**src/rtl/hb_decim2_pkg.sv**
```systemverilog
// Shared widths and tap constants for the half-band decimate-by-2 stage.
// Latency: n/a (package only).
// Backpressure: n/a.
package hb_decim2_pkg;
  localparam int BW    = 6;
  localparam int W     = BW + 5;
  localparam int ACC_W = W + 6;
  localparam int OUT_W = W + 1;

  localparam int C_CENTER = 16;
  localparam int C_NEAR   = 9;
  localparam int C_FAR    = -1;

  localparam int RND = 16;
  localparam int SH  = 5;
  localparam int CENTER_SH = $clog2(C_CENTER);
endpackage

```
**src/rtl/hb_symmetric_tap.sv**
```systemverilog
// Registered pre-add of a symmetric sample pair, then shift-add scaling by COEF.
// Latency: 1 cycle for the pre-add; scaling is combinational after the register.
// Backpressure: none; loads on ld, clears synchronously on clr.
module hb_symmetric_tap
  import hb_decim2_pkg::*;
#(
  parameter int COEF = C_NEAR
) (
  input  logic                    clk,
  input  logic                    rst_n,
  input  logic                    ld,
  input  logic                    clr,
  input  logic signed [W-1:0]     a,
  input  logic signed [W-1:0]     b,
  output logic signed [ACC_W-1:0] term
);
  logic signed [W:0]       sum_q;
  logic signed [ACC_W-1:0] sum_x;

  always_ff @(posedge clk or negedge rst_n) begin
    if (!rst_n) begin
      sum_q <= '0;
    end else if (clr) begin
      sum_q <= '0;
    end else if (ld) begin
      sum_q <= (W+1)'(a) + (W+1)'(b);
    end
  end

  assign sum_x = ACC_W'(sum_q);

  // Only the coefficients this filter uses are built; anything else passes through.
  generate
    if (COEF == C_NEAR) begin : g_near
      assign term = (sum_x <<< 3) + sum_x;
    end else if (COEF == C_FAR) begin : g_far
      assign term = -sum_x;
    end else begin : g_unity
      assign term = sum_x;
    end
  endgenerate
endmodule

```
**src/rtl/hb_decim2_filter.sv**
```systemverilog
// 7-tap half-band decimate-by-2 filter on paired CIC phases, multiplier-free.
// Latency: 2 cycles from accepted pair to OUT/OUT_VALID; one pair per cycle.
// Backpressure: none; ENABLE low flushes state and drops in-flight valids.
module hb_decim2_filter
  import hb_decim2_pkg::*;
(
  input  logic                    CLK,
  input  logic                    RES,
  input  logic                    ENABLE,
  input  logic                    IN_VALID,
  input  logic signed [W-1:0]     IN1,
  input  logic signed [W-1:0]     IN2,
  output logic                    OUT_VALID,
  output logic signed [OUT_W-1:0] OUT
);
  logic                    accept;
  logic signed [W-1:0]     o1_q, o2_q, o3_q, e1_q;
  logic [1:0]              prime_cnt;
  logic                    s1_vld;
  logic signed [ACC_W-1:0] center_q;
  logic signed [ACC_W-1:0] near_term, far_term;
  logic signed [ACC_W-1:0] acc, acc_rnd;

  assign accept = ENABLE & IN_VALID;

  // o0 is IN2 itself; the registers hold the three previous odd samples and last even one.
  always_ff @(posedge CLK or negedge RES) begin
    if (!RES) begin
      o1_q      <= '0;
      o2_q      <= '0;
      o3_q      <= '0;
      e1_q      <= '0;
      prime_cnt <= '0;
      s1_vld    <= 1'b0;
      center_q  <= '0;
    end else if (!ENABLE) begin
      o1_q      <= '0;
      o2_q      <= '0;
      o3_q      <= '0;
      e1_q      <= '0;
      prime_cnt <= '0;
      s1_vld    <= 1'b0;
      center_q  <= '0;
    end else begin
      s1_vld <= IN_VALID && (prime_cnt == 2'd3);
      if (IN_VALID) begin
        o1_q     <= IN2;
        o2_q     <= o1_q;
        o3_q     <= o2_q;
        e1_q     <= IN1;
        center_q <= ACC_W'(e1_q) <<< CENTER_SH;
        if (prime_cnt != 2'd3) begin
          prime_cnt <= prime_cnt + 2'd1;
        end
      end
    end
  end

  hb_symmetric_tap #(.COEF(C_NEAR)) u_tap_near (
    .clk   (CLK),
    .rst_n (RES),
    .ld    (accept),
    .clr   (~ENABLE),
    .a     (o1_q),
    .b     (o2_q),
    .term  (near_term)
  );

  hb_symmetric_tap #(.COEF(C_FAR)) u_tap_far (
    .clk   (CLK),
    .rst_n (RES),
    .ld    (accept),
    .clr   (~ENABLE),
    .a     (IN2),
    .b     (o3_q),
    .term  (far_term)
  );

  assign acc     = center_q + near_term + far_term;
  assign acc_rnd = acc + ACC_W'(RND);

  // Output magnitude is bounded by the tap sum, so the narrowing below never wraps.
  always_ff @(posedge CLK or negedge RES) begin
    if (!RES) begin
      OUT_VALID <= 1'b0;
      OUT       <= '0;
    end else if (!ENABLE) begin
      OUT_VALID <= 1'b0;
    end else begin
      OUT_VALID <= s1_vld;
      if (s1_vld) begin
        OUT <= OUT_W'(acc_rnd >>> SH);
      end
    end
  end
endmodule

```
**config.mk**
```make
export PLATFORM = asap7
export DESIGN_NAME = hb_decim2_filter
export DESIGN_NICKNAME = d
export VERILOG_FILES = /design/src/rtl/hb_decim2_pkg.sv /design/src/rtl/hb_symmetric_tap.sv /design/src/rtl/hb_decim2_filter.sv
export SDC_FILE = /design/constraint.sdc
export NUM_CORES = 1
export LEC_CHECK = 0
export BUFFER_PORTS_ARGS = -buffer_cell BUFx2_ASAP7_75t_R
export CAP_MARGIN = 20
export CORE_MARGIN = 2
export CORE_UTILIZATION = 55
export CORNER = WC
export DETAILED_ROUTE_END_ITERATION = 7
export PLACE_DENSITY = 0.76
export SLEW_MARGIN = 10
export SYNTH_ARGS = -nofsm -noshare
export SYNTH_HDL_FRONTEND = slang
export SYNTH_SLANG_ARGS = --single-unit
```
**constraint.sdc**
```tcl
# times in ps, capacitances in fF
create_clock -name CLK -period 2210 [get_ports CLK]
set_clock_uncertainty 5 [all_clocks]
set_input_delay 110.5 -clock CLK [delete_from_list [all_inputs] [get_ports CLK]]
set_output_delay 110.5 -clock CLK [all_outputs]
set_load 1 [all_outputs]
```
### Yosys cells after proc, flatten, opt, wreduce, memory -nomap -nowiden

Cells that the tools add are included.

| word-level totals | value |
|---|---|
| output and inout port bits | 13 |
| register bits after elaboration | 101 |
| input port bits | 26 |
| word-level logic and storage cells | 47 |

| cells by class | value |
|---|---|
| add/subtract/negate cells | 8 |
| reductions and logical operators | 3 |
| equality and inequality tests | 5 |
| multiplexer cells | 19 |
| bitwise logic cells | 1 |

Operators with widths:

| kind | number |
|---|---|
| two-way mux 11 bit | 8 |
| two-way mux 12 bit | 4 |
| adder 17 bit | 2 |
| two-way mux 17 bit | 2 |
| adder 11 x 11 -> 12 bit | 2 |
| adder 17 x 6 -> 17 bit, second input constant | 1 |
| negation 12 -> 17 bit | 1 |
| adder 15 x 12 -> 16 bit | 1 |
| two-way mux 2 bit | 3 |
| inequality test 2 x 1 -> 1 bit, second input constant | 3 |
| AND reduction 2 bit | 2 |
| adder 2 x 1 -> 2 bit, second input constant | 1 |
| == test 2 bit, second input constant | 1 |
| two-way mux 1 bit | 2 |
| inequality test 2 bit, second input constant | 1 |
| bitwise AND 1 bit | 1 |
| logical AND 1 bit | 1 |

### Logic depth before layout (Yosys ltp)

Gate-level depths: netlist of the first run.

| logic depth | value |
|---|---|
| depth after elaboration | 4 |
| gate-level depth with buffers | 19 |
| mapped depth without buffers | 18 |

### Modules after synthesis

A second synthesis of the first run with hierarchy kept.

| second synthesis, totals | value |
|---|---|
| cells, all modules | 931 |
| area, all modules | 121.014 um2 |

By module, submodules not included:

| module | times used | cells an instance | sequential area each (um2) | area each (um2) |
|---|---|---|---|---|
| hb_decim2_filter | 1 | 547 | 26.915 | 72.011 |
| hb_symmetric_tap at u_tap_near | 1 | 226 | 4.549 | 28.475 |
| hb_symmetric_tap at u_tap_far | 1 | 158 | 4.549 | 20.529 |

### Worst setup path after synthesis of the first run

No wires, ideal clock.

| path | value |
|---|---|
| path type | register -> register |
| from | reg u_tap_near.sum_q[4] |
| to | reg OUT[9] |
| path slack | 1144.3 ps |
| data arrival time | 1047.8 ps |
| required time | 2192.1 ps |
| library setup time | 12.9 ps |
| cell stages (with the launch flop) | 19 |
| period minus slack after synthesis | 1065.7 ps |
| buffers on the path | 1 |
| cells stage by stage | DFFASRHQNx1 BUFx2 INVx1 FAx1 MAJx2 MAJx2 MAJx2 MAJx2 MAJx2 MAJx2 AND4x1 AO21x1 XOR2x2 FAx1 FAx1 AND3x1 OR3x1 OA21x2 OR3x1 |

| between the ends | value |
|---|---|
| longest elaborated chain between the ends | 4 |

Ends and longest elaborated chain:

| element | RTL line | RTL |
|---|---|---|
| start, declared | hb_symmetric_tap.sv:17 | `logic signed [W:0] sum_q;` |
| start signal, assigned | hb_symmetric_tap.sv:26 | `sum_q <= (W+1)'(a) + (W+1)'(b);` |
| adder 15 x 12 -> 16 bit | hb_symmetric_tap.sv:35 | `assign term = (sum_x <<< 3) + sum_x;` |
| adder 17 bit (2 in series) | hb_decim2_filter.sv:79 | `assign acc = center_q + near_term + far_term;` |
| adder 17 x 6 -> 17 bit | hb_decim2_filter.sv:80 | `assign acc_rnd = acc + ACC_W'(RND);` |
| end signal, assigned | hb_decim2_filter.sv:92 | `OUT <= OUT_W'(acc_rnd >>> SH);` |
| end, declared | hb_decim2_filter.sv:14 | `output logic signed [OUT_W-1:0] OUT` |

No other way between the ends.
A chain may end at the register's enable or synchronous reset.

### Worst setup path in the final report of the first run

Same ends and word-level chain as after synthesis.

==> run summary, run 1 <==
Outcome - completed
Starting density of the core - 56.64%
Post CTS Setup Buffer Count - 0
Nets - 783
H-tree levels - 3
Worst r2r src - u_tap_near.sum_q[4]$_DFFE_PN0P_
DR pass1 iterations - 4
Synth warn - 1
Distinct cells, synth - 34
Detailed-route via count - 5661
Total gr overflow - 0
Placement row count - 48
P_leak - 863.1 nW
Worst skew pair latency - 97 ps
Synth top area share - 37.08%
Synth Register Bits - 95
HPWL after DPL - 1.094 mm
Routed Antenna Nets - 0
Path depth of the worst reg2reg path - 17
Initial DRC count - 198
Slowest stage delay, CP - 190 ps
Crit path time final - 1172 ps
Vias in the first global route - 5321
Chip width - 17.29 um
Main synth FF type - DFFASRHQNx1
I/O pin count - 39
Int Pwr - 0.00007817 W
Main area contributors after synthesis - DFFASRHQNx1, OA211x2, BUFx2
CP max stage cell - FAx1
Total CTS buffers - 9
Crit share post-route - 53.04%
Wire per inst - 1.784 um
Slew Viols, Final - 0
Reg-to-reg critical path endpoint - OUT[9]$_DFFE_PN0P_
Fillers - 861
Largest net degree at the start of global routing - 64
Gp weighted congestion - 0.5554
DR vias/cell - 6.796
Core area - 171.5 um2
Clock share of power - 19.4%
Worst setup margin - 1038 ps
Crit path top cell by count - MAJx2
Share of layout cells above drive strength 1 - 38.67%
Switching power - 0.00004410 W
Async set-or-reset flop fraction in the synthesized netlist - 100.0%
Synth area leader - DFFASRHQNx1
Logic pwr share - 50.8%
Clk sink count - 95
Root buffer cell - BUFx4
Critical Path, Cell by Cell - INVx1 > FAx1 > MAJx2 > MAJx2 > MAJx2 > MAJx2 > MAJx2 > MAJx2 > AND4x1 > AO21x1 > XOR2x2 > FAx1 > FAx1 > AND3x1 > OR3x1 > OA21x2 > OR3x1
CTS clk-pin slew, worst paths - 41 ps
Data arrival time of the critical path - 1256 ps
Post-route DRC violation count - 0
Flop pwr share - 29.8%
Place WS - 1043 ps
Most frequent cells after synthesis - BUFx2, DFFASRHQNx1, NAND2x1, INVx1, OA211x2
Max IR drop VDD - 0.4361 mV
Die ar. - 298.9 um2
Worst slew pin tran - 257.0 ps
Max Buffers Root-to-Sink - 2
Layout Area Growth over Synthesis - 2.928%
CP endpoint kind - flip-flop
CP max FO - 8
R2R Setup Slk - 1038 ps
Worst EP required - 2294 ps
Buffers on Ports - 38
Endpoints failing setup - 0
P per Cell Area - 1232 nW/um2
Hold buffers post-CTS - 0
Cell Area, Synth - 97.12 um2
RSZ-0062 raised after global routing - no
Die height - 17.29 um
Crit Path Category - flip-flop to flip-flop
Seq/Total Area, Yosys - 37.08%
Startpoint types - flip-flop
Synth Instances - 708
Setup TNS Final - 0 ps
Final Hold Vio Count - 0
Ant. Diodes - 0
Sw Share - 35.81%
Routed wire length - 1.486 mm
Worst Hold Class - input pin to asynchronous set/reset pin
Rel. slew slack - 19.70%
Syn_area_per_cell - 0.1372 um2
CTS tree - built
Most common cell in the netlist - BUFx2
Post-CTS sizing - 0
Max Fclk - 853.1 MHz
Gr usage total - 6.200%
Number of max-cap violations - 0
First-pass GRT wire length - 2.523 mm
==> flip-flops by register name, summed over array words and instances (netlist names), 11 cells and up <==
signal	flops
o1_q	11
o2_q	11
OUT	12
o3_q	11
u_tap_far.sum_q	12
e1_q	11
u_tap_near.sum_q	12
center_q	11
==> stage by stage <==
| step | utilization, % | total power [W] | hold WS [ps] | std cells | cell area (um2) |
|---|---|---|---|---|---|
| floorplan | - | 0.00009608 | 77.25 | 802 | 101.2 |
| global route | 58.30 | 0.0001284 | 42.26 | 833 | 99.96 |
| global placement | 57.26 | 0.00009925 | 93.12 | 818 | 98.18 |
| detailed placement | 57.26 | 0.0001004 | 92.94 | 818 | 98.18 |
| finish | 58.30 | 0.0001231 | 49.92 | 833 | 99.96 |
| CTS | 58.30 | 0.0001239 | 47.06 | 833 | 99.96 |
==> placed cells by master, fill, tap and decap left out, types with 13 or more instances in the layout <==
master	n
INVx1	86
BUFx2	42
TIEHIx1	95
AND2x2	18
OA21x2	13
FAx1	24
XOR2x2	18
OA211x2	83
AO21x1	16
DFFASRHQNx1	95
XNOR2x2	46
NAND2x1	91
MAJx2	36
==> how the worst max path moves through the flow <==
stage	startpoint	endpoint	slack, ps
global placement	u_tap_near.sum_q[4]$_DFFE_PN0P_	OUT[9]$_DFFE_PN0P_	1071
finish	u_tap_near.sum_q[4]$_DFFE_PN0P_	OUT[9]$_DFFE_PN0P_	1038
detailed placement	u_tap_near.sum_q[4]$_DFFE_PN0P_	OUT[9]$_DFFE_PN0P_	1043
floorplan	u_tap_near.sum_q[4]$_DFFE_PN0P_	OUT[9]$_DFFE_PN0P_	1144
CTS	u_tap_near.sum_q[4]$_DFFE_PN0P_	OUT[9]$_DFFE_PN0P_	1035
global route	u_tap_near.sum_q[4]$_DFFE_PN0P_	OUT[9]$_DFFE_PN0P_	986
==> power by group through the flow <==
stage                      Clock, W  Combinational, W  Sequential, W
after detailed placement          0         0.0000628      0.0000376
after global placement            0         0.0000618      0.0000375
after global routing      0.0000254         0.0000659      0.0000370
after floorplan                   0         0.0000601      0.0000360
after CTS                 0.0000243         0.0000629      0.0000367
final                     0.0000239         0.0000625      0.0000367
==> worst max-delay path: cells and delay by family (launching register included) <==
family | cells | cell delay, ps
adders and majority gates | 9 | 678
and+or+nand+nor | 4 | 167
DFF | 1 | 145
AOI/OAI and AO/OA | 2 | 63
xor gates and xnor gates | 1 | 53
buffers and inverters | 1 | 53
==> cell families after synthesis <==
group / share of synthesized area, %
buf+inv: 13.18
simple gates: 13.36
compound gates: 15.67
flops: 37.08
xor+xnor: 10.75
fa+ha+maj: 9.908
other cells: 0.04504
==> layer usage <==
layer | global-route usage (%) | routed length [um]
M6 | 0 | 0
M4 | 1.923 | 125
M5 | 1.861 | 44
M7 | 0 | 0
M3 | 12.06 | 737
M2 | 14.44 | 580
==> cell type report <==
| type | instances | area [um2] | share of cell area (%) |
|---|---|---|---|
| Multi-Input combinational cell | 403 | 48.26 | 48.28 |
| Tap cell | 96 | 2.799 | 2.800 |
| Tie cell | 95 | 4.155 | 4.157 |
| Inverter | 87 | 3.849 | 3.851 |
| Timing Repair Buffer | 42 | 3.106 | 3.107 |
| Clock inverter | 1 | 0.1021 | 0.1021 |
| Sequential cell | 95 | 36.01 | 36.03 |
| Clock buffer | 14 | 1.677 | 1.677 |
(Power assumes the default switching activity.)
==> run 2: changes to the inputs <==
ABC_AREA = 1   (was not set)
clock period = 1110 ps   (was 2210 ps; I/O delays follow)
==> run 2 against run 1 <==
  * Sequential power is 74% higher
  * Clock-buffer cell count stayed put
  * Non-clock buffer count is 31 higher
  * First-iteration DRC count is 33% lower
  * Critical path depth stayed put
  * Register-to-register slack worse by 940 ps
  * Die area is 8.2% lower
  * Clock power is 94% higher
==> run summary, run 2 <==
Most common cell in the netlist - INVx1
Compound-Gate Fraction of Synth Area - 22.58% (+6.9 points)
Simple-gate share of the synthesized area - 10.80% (-2.6 points)
HPWL after DPL - 1.089 mm (-0.46%)
DR vias/cell - 6.474 (-4.7%)
Synth Instances - 597 (-16%)
Worst skew pair latency - 97 ps (about the same)
Top Registers - OUT: 12 flops, u_tap_far.sum_q: 12 flops, u_tap_near.sum_q: 12 flops
Most common library cell in the layout ignoring fill and taps - INVx1
Largest family of logic cells by synthesized area - compound AO/OA/AOI/OAI gates
Synth area leader - DFFASRHQNx1
GR Util M2 - 15.48% (+1.0 points)
Clock share of power - 25.2% (+5.8 points)
Initial DRC count - 133 (-33%)
Setup TNS Final - 0 ps (unchanged)
Endpoints failing setup - 0 (unchanged)
Logic pwr share - 40.1% (-11 points)
Crit share post-route - 91.24% (+38 points)
Distinct cells, synth - 29 (-15%)
Gr busiest metal - M2
XOR/XNOR Fraction of Synth Area - 10.41% (-0.33 points)
DP Area - 94.84 um2 (-3.4%)
Startpoint types - flip-flop
Adder-cell share of the synthesized area - 6.098% (-3.8 points)
Crit path time final - 1013 ps (-159.4 ps)
Synth warn - 1 (unchanged)
Routed wire length - 1.447 mm (-2.6%)
Routed length on M3 - 728 um (-1.2%)
First-pass GRT wire length - 2.458 mm (-2.6%)
Slew Viols, Final - 0 (unchanged)
Main area contributors after synthesis - DFFASRHQNx1, AO22x1, INVx1
Outcome - completed
Seq/Total Area, Yosys - 41.49% (+4.4 points)
Worst Hold Class - input pin to asynchronous set/reset pin
M3 Track Usage GR - 13.17% (+1.1 points)
CP endpoint kind - flip-flop
M4 usage - 1.544% (-0.38 points)
Nets - 799 (+2.0%)
Vias in the first global route - 5249 (-1.4%)
Max Fclk - 987.4 MHz (+16%)
Cell Area, Synth - 86.80 um2 (-11%)
Detailed-route via count - 5464 (-3.5%)
Synth Register Bits - 95 (unchanged)
Rel. slew slack - 18.72% (-0.97 points)
Ant. Diodes - 0 (unchanged)
Cell area after layout - 98.79 um2 (-1.2%)
DR pass1 iterations - 3 (-1)
Number of max-cap violations - 0 (unchanged)
Wire per inst - 1.714 um (-3.9%)
Total CTS buffers - 9 (unchanged)
P per Cell Area - 1862 nW/um2 (+51%)
DRT M2 WL - 555 um (-4.3%)
Largest net degree at the start of global routing - 65 (+1.6%)
Final Hold Vio Count - 0 (unchanged)
CTS tree - built
Synth top area share - 41.49% (+4.4 points)
Area of the multi-input gates - 43.30 um2 (-10%)
Sw Share - 35.94% (+0.13 points)
Flop pwr share - 34.8% (+5.0 points)
P_leak - 868.5 nW (+0.63%)
Share of layout cells above drive strength 1 - 25.33% (-13 points)
Core area - 151.6 um2 (-12%)
Gr usage total - 6.637% (+0.44 points)
Int Pwr - 0.0001170 W (+50%)
Crit Path Category - flip-flop to flip-flop
I/O pin count - 39 (unchanged)
Path depth of the worst reg2reg path - 17 (unchanged)
Die height - 16.56 um (-4.2%)
Clk sink count - 95 (unchanged)
CTS clk-pin slew, worst paths - 42 ps (about the same)
Max IR drop VDD - 0.7109 mV (+63%)
Worst r2r src - u_tap_near.sum_q[3]$_DFFE_PN0P_
Reg-to-reg critical path endpoint - OUT[9]$_DFFE_PN0P_
Hold slack - 3.801 ps (-46.12 ps)
Post-Route Utilization - 65.19% (+6.9 points)
CP max FO - 5 (-3)
Buffers on Ports - 38 (unchanged)
Switching power - 0.00006611 W (+50%)
Main synth FF type - DFFASRHQNx1
Most frequent cells after synthesis - INVx1, DFFASRHQNx1, AO22x1, NOR2x1, XOR2x2
Gp weighted congestion - 0.5590 (+0.65%)
Storage cell area - 36.01 um2 (unchanged)
Layout Area Growth over Synthesis - 13.82%
H-tree levels - 3 (unchanged)
Routed Antenna Nets - 0 (unchanged)
Starting density of the core - 57.27% (+0.63 points)
Data arrival time of the critical path - 1072 ps (-184 ps)
M4 wire length - 122 um (-2.4%)
Die ar. - 274.3 um2 (-8.2%)
Async set-or-reset flop fraction in the synthesized netlist - 100.0% (unchanged)
RSZ-0062 raised after global routing - no
Post CTS Setup Buffer Count - 0 (unchanged)
Chip width - 16.56 um (-4.2%)
Total gr overflow - 0 (unchanged)
Fillers - 821 (-4.6%)
Syn_area_per_cell - 0.1454 um2 (+6.0%)
Most frequent cells in the layout - INVx1, DFFASRHQNx1, TIEHIx1
Placement row count - 45 (-6.3%)
Post-route DRC violation count - 0 (unchanged)
Root buffer cell - BUFx4
R2R Setup Slk - 97 ps (-941 ps)
Worst EP required - 1170 ps (-1125 ps)
Max Buffers Root-to-Sink - 2 (unchanged)
Worst slew pin tran - 260.1 ps (+3.111 ps)
run 2: logic make-up after synthesis:
group,Yosys count
other cells,1
flops,95
buf+inv,152
compound gates,162
fa+ha+maj,27
simple gates,104
xor+xnor,56
run 2: worst max path at each step:
stage	from	end	cells after the start
after floorplan	u_tap_near.sum_q[3]$_DFFE_PN0P_	OUT[10]$_DFFE_PN0P_	17
after global placement	u_tap_near.sum_q[3]$_DFFE_PN0P_	OUT[9]$_DFFE_PN0P_	17
after detailed placement	u_tap_near.sum_q[3]$_DFFE_PN0P_	OUT[9]$_DFFE_PN0P_	17
after CTS	u_tap_near.sum_q[3]$_DFFE_PN0P_	OUT[9]$_DFFE_PN0P_	17
after global routing	u_tap_near.sum_q[3]$_DFFE_PN0P_	OUT[9]$_DFFE_PN0P_	17
final	u_tap_near.sum_q[3]$_DFFE_PN0P_	OUT[9]$_DFFE_PN0P_	17
run 2: final cells by class:
class	count	share of cell area, %
flip-flops and latches	95	36.45
well taps	90	2.656
inverters	126	5.638
clock inverters	2	0.1476
clock buffers	14	1.638
tie cells	95	4.206
multi-input cells	349	43.83
repair buffers	73	5.431
run 2: repair_timing:
action,in CTS,in global routing
endpoints found under the hold margin,46,6
hold buffers,24,6
gates resized for setup,0,0
run 2: worst max-delay path: stages (launching register included):
cell,delay (ps)
DFFASRHQNx1,133
INVx1,45
NAND2x1,24
INVx1,23
FAx1,41
NOR2x1,29
OAI22x1,24
OR3x1,53
AND2x2,37
XOR2x2,51
FAx1,133
FAx1,178
OR2x2,61
OAI21x1,27
AOI21x1,25
OAI21x1,26
XOR2x2,46
OAI21x1,18
run 2: power groups by stage:
stage          Sequential, W  Combinational, W  Clock (W)
2_1_floorplan      0.0000649         0.0000626          0
3_3_place_gp       0.0000655         0.0000717          0
3_5_place_dp       0.0000656         0.0000727          0
4_1_cts            0.0000640         0.0000739  0.0000470
6_report           0.0000640         0.0000737  0.0000463
5_1_grt            0.0000643         0.0000782  0.0000498
run 2: per-stage QoR:
stage	power (W)	std cells	setup slack (ps)
3_3_place_gp	0.0001372	798	138.7
2_1_floorplan	0.0001275	691	131.7
5_1_grt	0.0001924	844	42.11
4_1_cts	0.0001849	838	90.56
3_5_place_dp	0.0001383	798	94.26
6_report	0.0001839	844	97.23
run 2: per-layer routing:
| layer | vias up | part of all wire (%) |
|---|---|---|
| M5 | 0 | 2.8 |
| M3 | 241 | 50 |
| M6 | 0 | 0 |
| M7 | - | 0 |
| M1 | 2074 | - |
| M2 | 3119 | 38 |
| M4 | 30 | 8.4 |
==> run 3: changes to the inputs <==
SYNTH_HIERARCHICAL = 1   (was not set)
SYNTH_MINIMUM_KEEP_SIZE = 0   (was not set)
==> run 3 against run 2 <==
  * Total power grew 12%
  * Setup slack gained 110 ps
  * Critical path depth grew 3
  * Clock power shrank 1%
  * Hold slack gained 4.4 ps
  * Die area grew 17%
  * Final area grew 20%
  * Global-route usage grew 0.20 points
==> run summary, run 3 <==
First-pass GRT wire length - 2.931 mm (+19%)
Main area contributors after synthesis - DFFASRHQNx1, XOR2x2, AO22x1
Core area - 186.6 um2 (+23%)
Crit path time final - 904.5 ps (-108.2 ps)
Setup TNS Final - 0 ps (unchanged)
Slowest stage delay, CP - 129 ps (-49 ps)
Syn_area_per_cell - 0.1317 um2 (-9.4%)
Post-route DRC violation count - 0 (unchanged)
Crit share post-route - 81.49% (-9.8 points)
Most common cell in the netlist - INVx1
Starting density of the core - 57.02% (-0.25 points)
Max Buffers Root-to-Sink - 2 (unchanged)
Post CTS Setup Buffer Count - 0 (unchanged)
DRT M2 WL - 663 um (+19%)
Startpoint types - flip-flop
Critical Path, Cell by Cell - NOR2x1 > FAx1 > INVx1 > FAx1 > INVx1 > AND3x2 > NOR2x1 > OAI21x1 > NAND2x1 > OAI21x1 > FAx1 > XOR2x2 > XNOR2x2 > NAND2x1 > NOR2x2 > NAND3x1 > INVx2 > NOR3x1 > OAI21x1 > NAND2x1
Ant. Diodes - 0 (unchanged)
H-tree levels - 3 (unchanged)
Endpoints failing setup - 0 (unchanged)
Placement row count - 50 (+11%)
Max IR drop VDD - 0.6978 mV (-1.8%)
Hold slack - 8.210 ps (+4.410 ps)
Synth top area share - 33.84% (-7.6 points)
Number of max-cap violations - 0 (unchanged)
Worst skew pair latency - 98 ps (about the same)
M4 wire length - 101 um (-17%)
Fillers - 1047 (+28%)
CP endpoint kind - flip-flop
I/O pin count - 39 (unchanged)
Placed Cells - 1012 (+27%)
Die ar. - 320.7 um2 (+17%)
HPWL after DPL - 1.405 mm (+29%)
Slew Viols, Final - 0 (unchanged)
Wire per inst - 1.635 um (-4.6%)
Hold buffers post-CTS - 27 (+13%)
Cell Area, Synth - 106.4 um2 (+23%)
Routed wire length - 1.738 mm (+20%)
Largest net degree at the start of global routing - 65 (unchanged)
Logic pwr share - 47.9% (+7.8 points)
Storage cell area - 36.01 um2 (unchanged)
Worst Hold Class - input pin to flip-flop
Synth area leader - DFFASRHQNx1
Area of the multi-input gates - 60.71 um2 (+40%)
Cell area after layout - 118.5 um2 (+20%)
P per Cell Area - 1733 nW/um2 (-6.9%)
Nets - 1001 (+25%)
Buffers on Ports - 38 (unchanged)
Vias in the first global route - 6294 (+20%)
Flop pwr share - 29.8% (-5.0 points)
Synth Register Bits - 95 (unchanged)
Final Hold Vio Count - 0 (unchanged)
Place WS - 207.1 ps (+112.9 ps)
Worst slew pin tran - 236.2 ps (-23.89 ps)
Gp weighted congestion - 0.5644 (+0.97%)
Max Fclk - 1106 MHz (+12%)
Rel. slew slack - 26.19% (+7.5 points)
Post-route insts no fill - 1063 (+26%)
Most frequent cells after synthesis - INVx1, DFFASRHQNx1, NOR2x1, NAND2x1, AO22x1
Worst EP required - 1173 ps (+3 ps)
Detailed-route via count - 6664 (+22%)
Switching power - 0.00008411 W (+27%)
Routed length on M3 - 921 um (+27%)
Int Pwr - 0.0001201 W (+2.7%)
Share of layout cells above drive strength 1 - 24.20% (-1.1 points)
Clock share of power - 22.2% (-3.0 points)
Layout Area Growth over Synthesis - 11.35%
DR vias/cell - 6.269 (-3.2%)
CP max FO - 5 (unchanged)
Routed Antenna Nets - 0 (unchanged)
Clk sink count - 95 (unchanged)
Data arrival time of the critical path - 967 ps (-105 ps)
Die height - 17.91 um (+8.1%)
Gr usage total - 6.842% (+0.20 points)
Top Registers - OUT: 12 flops, u_tap_far/sum_q: 12 flops, u_tap_near/sum_q: 12 flops
Synth warn - 34 (+33)
CTS clk-pin slew, worst paths - 42 ps (about the same)
Root buffer cell - BUFx4
RSZ-0062 raised after global routing - no
CTS tree - built
Post-CTS sizing - 0 (unchanged)
CP max stage cell - DFFASRHQNx1
Crit Path Category - flip-flop to flip-flop
Worst setup margin - 205.5 ps (+108.2 ps)
Most common library cell in the layout ignoring fill and taps - INVx1
Total gr overflow - 0 (unchanged)
Distinct cells, synth - 36 (+24%)
Async set-or-reset flop fraction in the synthesized netlist - 100.0% (unchanged)
Outcome - completed
Most frequent cells in the layout - INVx1, DFFASRHQNx1, TIEHIx1
Synth Instances - 808 (+35%)
Initial DRC count - 188 (+41%)
Chip width - 17.91 um (+8.1%)
Total CTS buffers - 9 (unchanged)
DR pass1 iterations - 4 (+1)
Sw Share - 40.97% (+5.0 points)
P_leak - 1120 nW (+29%)
Seq/Total Area, Yosys - 33.84% (-7.6 points)
DP Area - 114.2 um2 (+20%)
Main synth FF type - DFFASRHQNx1
[run 3: layout make-up]
class | instances | share of cell area [%]
clock inverters | 4 | 0.2953
clock buffers | 12 | 1.132
flip-flops and latches | 95 | 30.40
multi-input cells | 515 | 51.24
repair buffers | 76 | 4.701
tie cells | 95 | 3.507
inverters | 166 | 6.264
well taps | 100 | 2.461
[run 3: cells by family (layout without fill, tap and decap cells)]
kind of cell	Yosys count	in the layout	synth area share [%]
xor+xnor	79	79	12.14
flops	95	95	33.84
simple gates	221	221	20.07
fa+ha+maj	17	17	3.261
buf+inv	195	258	8.975
compound gates	198	198	21.58
other cells	3	95	0.1233
[run 3: metal layers]
metal / up-vias / track usage [%]
M4: 38 / 0.9719
M2: 3708 / 15.28
M5: 2 / 2.250
M7: - / 0
M6: 0 / 0
M1: 2665 / -
M3: 251 / 14.60
[run 3: power by group through the flow]
stage | Combinational [W] | Sequential, W | Clock [W]
5_1_grt | 0.000104 | 0.0000615 | 0.0000487
2_1_floorplan | 0.0000865 | 0.0000625 | 0
4_1_cts | 0.0000987 | 0.0000613 | 0.0000465
3_5_place_dp | 0.0000973 | 0.0000629 | 0
6_report | 0.0000984 | 0.0000612 | 0.0000457
3_3_place_gp | 0.0000964 | 0.0000628 | 0
[run 3: through the flow]
step                util [%]  power (W)
detailed placement     61.21  0.0001602
finish                 63.48  0.0002053
floorplan                  -  0.0001489
global placement       61.21  0.0001592
global route           63.48  0.0002145
CTS                    63.17  0.0002064
[run 3: critical path: cells and delay by family, from the launching register on]
family                     cells  cell delay [ps]
and+or+nand+nor                9              261
buffers and inverters          3               83
xor gates and xnor gates       2              140
DFF                            1              129
adders and majority gates      3              177
AOI/OAI and AO/OA              3               78
[run 3: worst paths after layout]
| check | from | end | slack (ps) | cells after the start |
|---|---|---|---|---|
| worst max-delay path | u_tap_near/sum_q[3]$_DFFE_PN0P_ | OUT[11]$_DFFE_PN0P_ | 205 | 20 |
| worst min-delay path | IN1[7] | e1_q[7]$_DFFE_PN0P_ | 8 | 3 |
| worst max register to register | u_tap_near/sum_q[3]$_DFFE_PN0P_ | OUT[11]$_DFFE_PN0P_ | 205 | 20 |
| worst min register to register | prime_cnt[1]$_DFFE_PN0P_ | prime_cnt[0]$_DFFE_PN0P_ | 80 | 1 |
| max in group asynchronous | RES | OUT[8]$_DFFE_PN0P_ | 874 | 3 |
| min in group asynchronous | RES | o2_q[4]$_DFFE_PN0P_ | 13 | 2 |
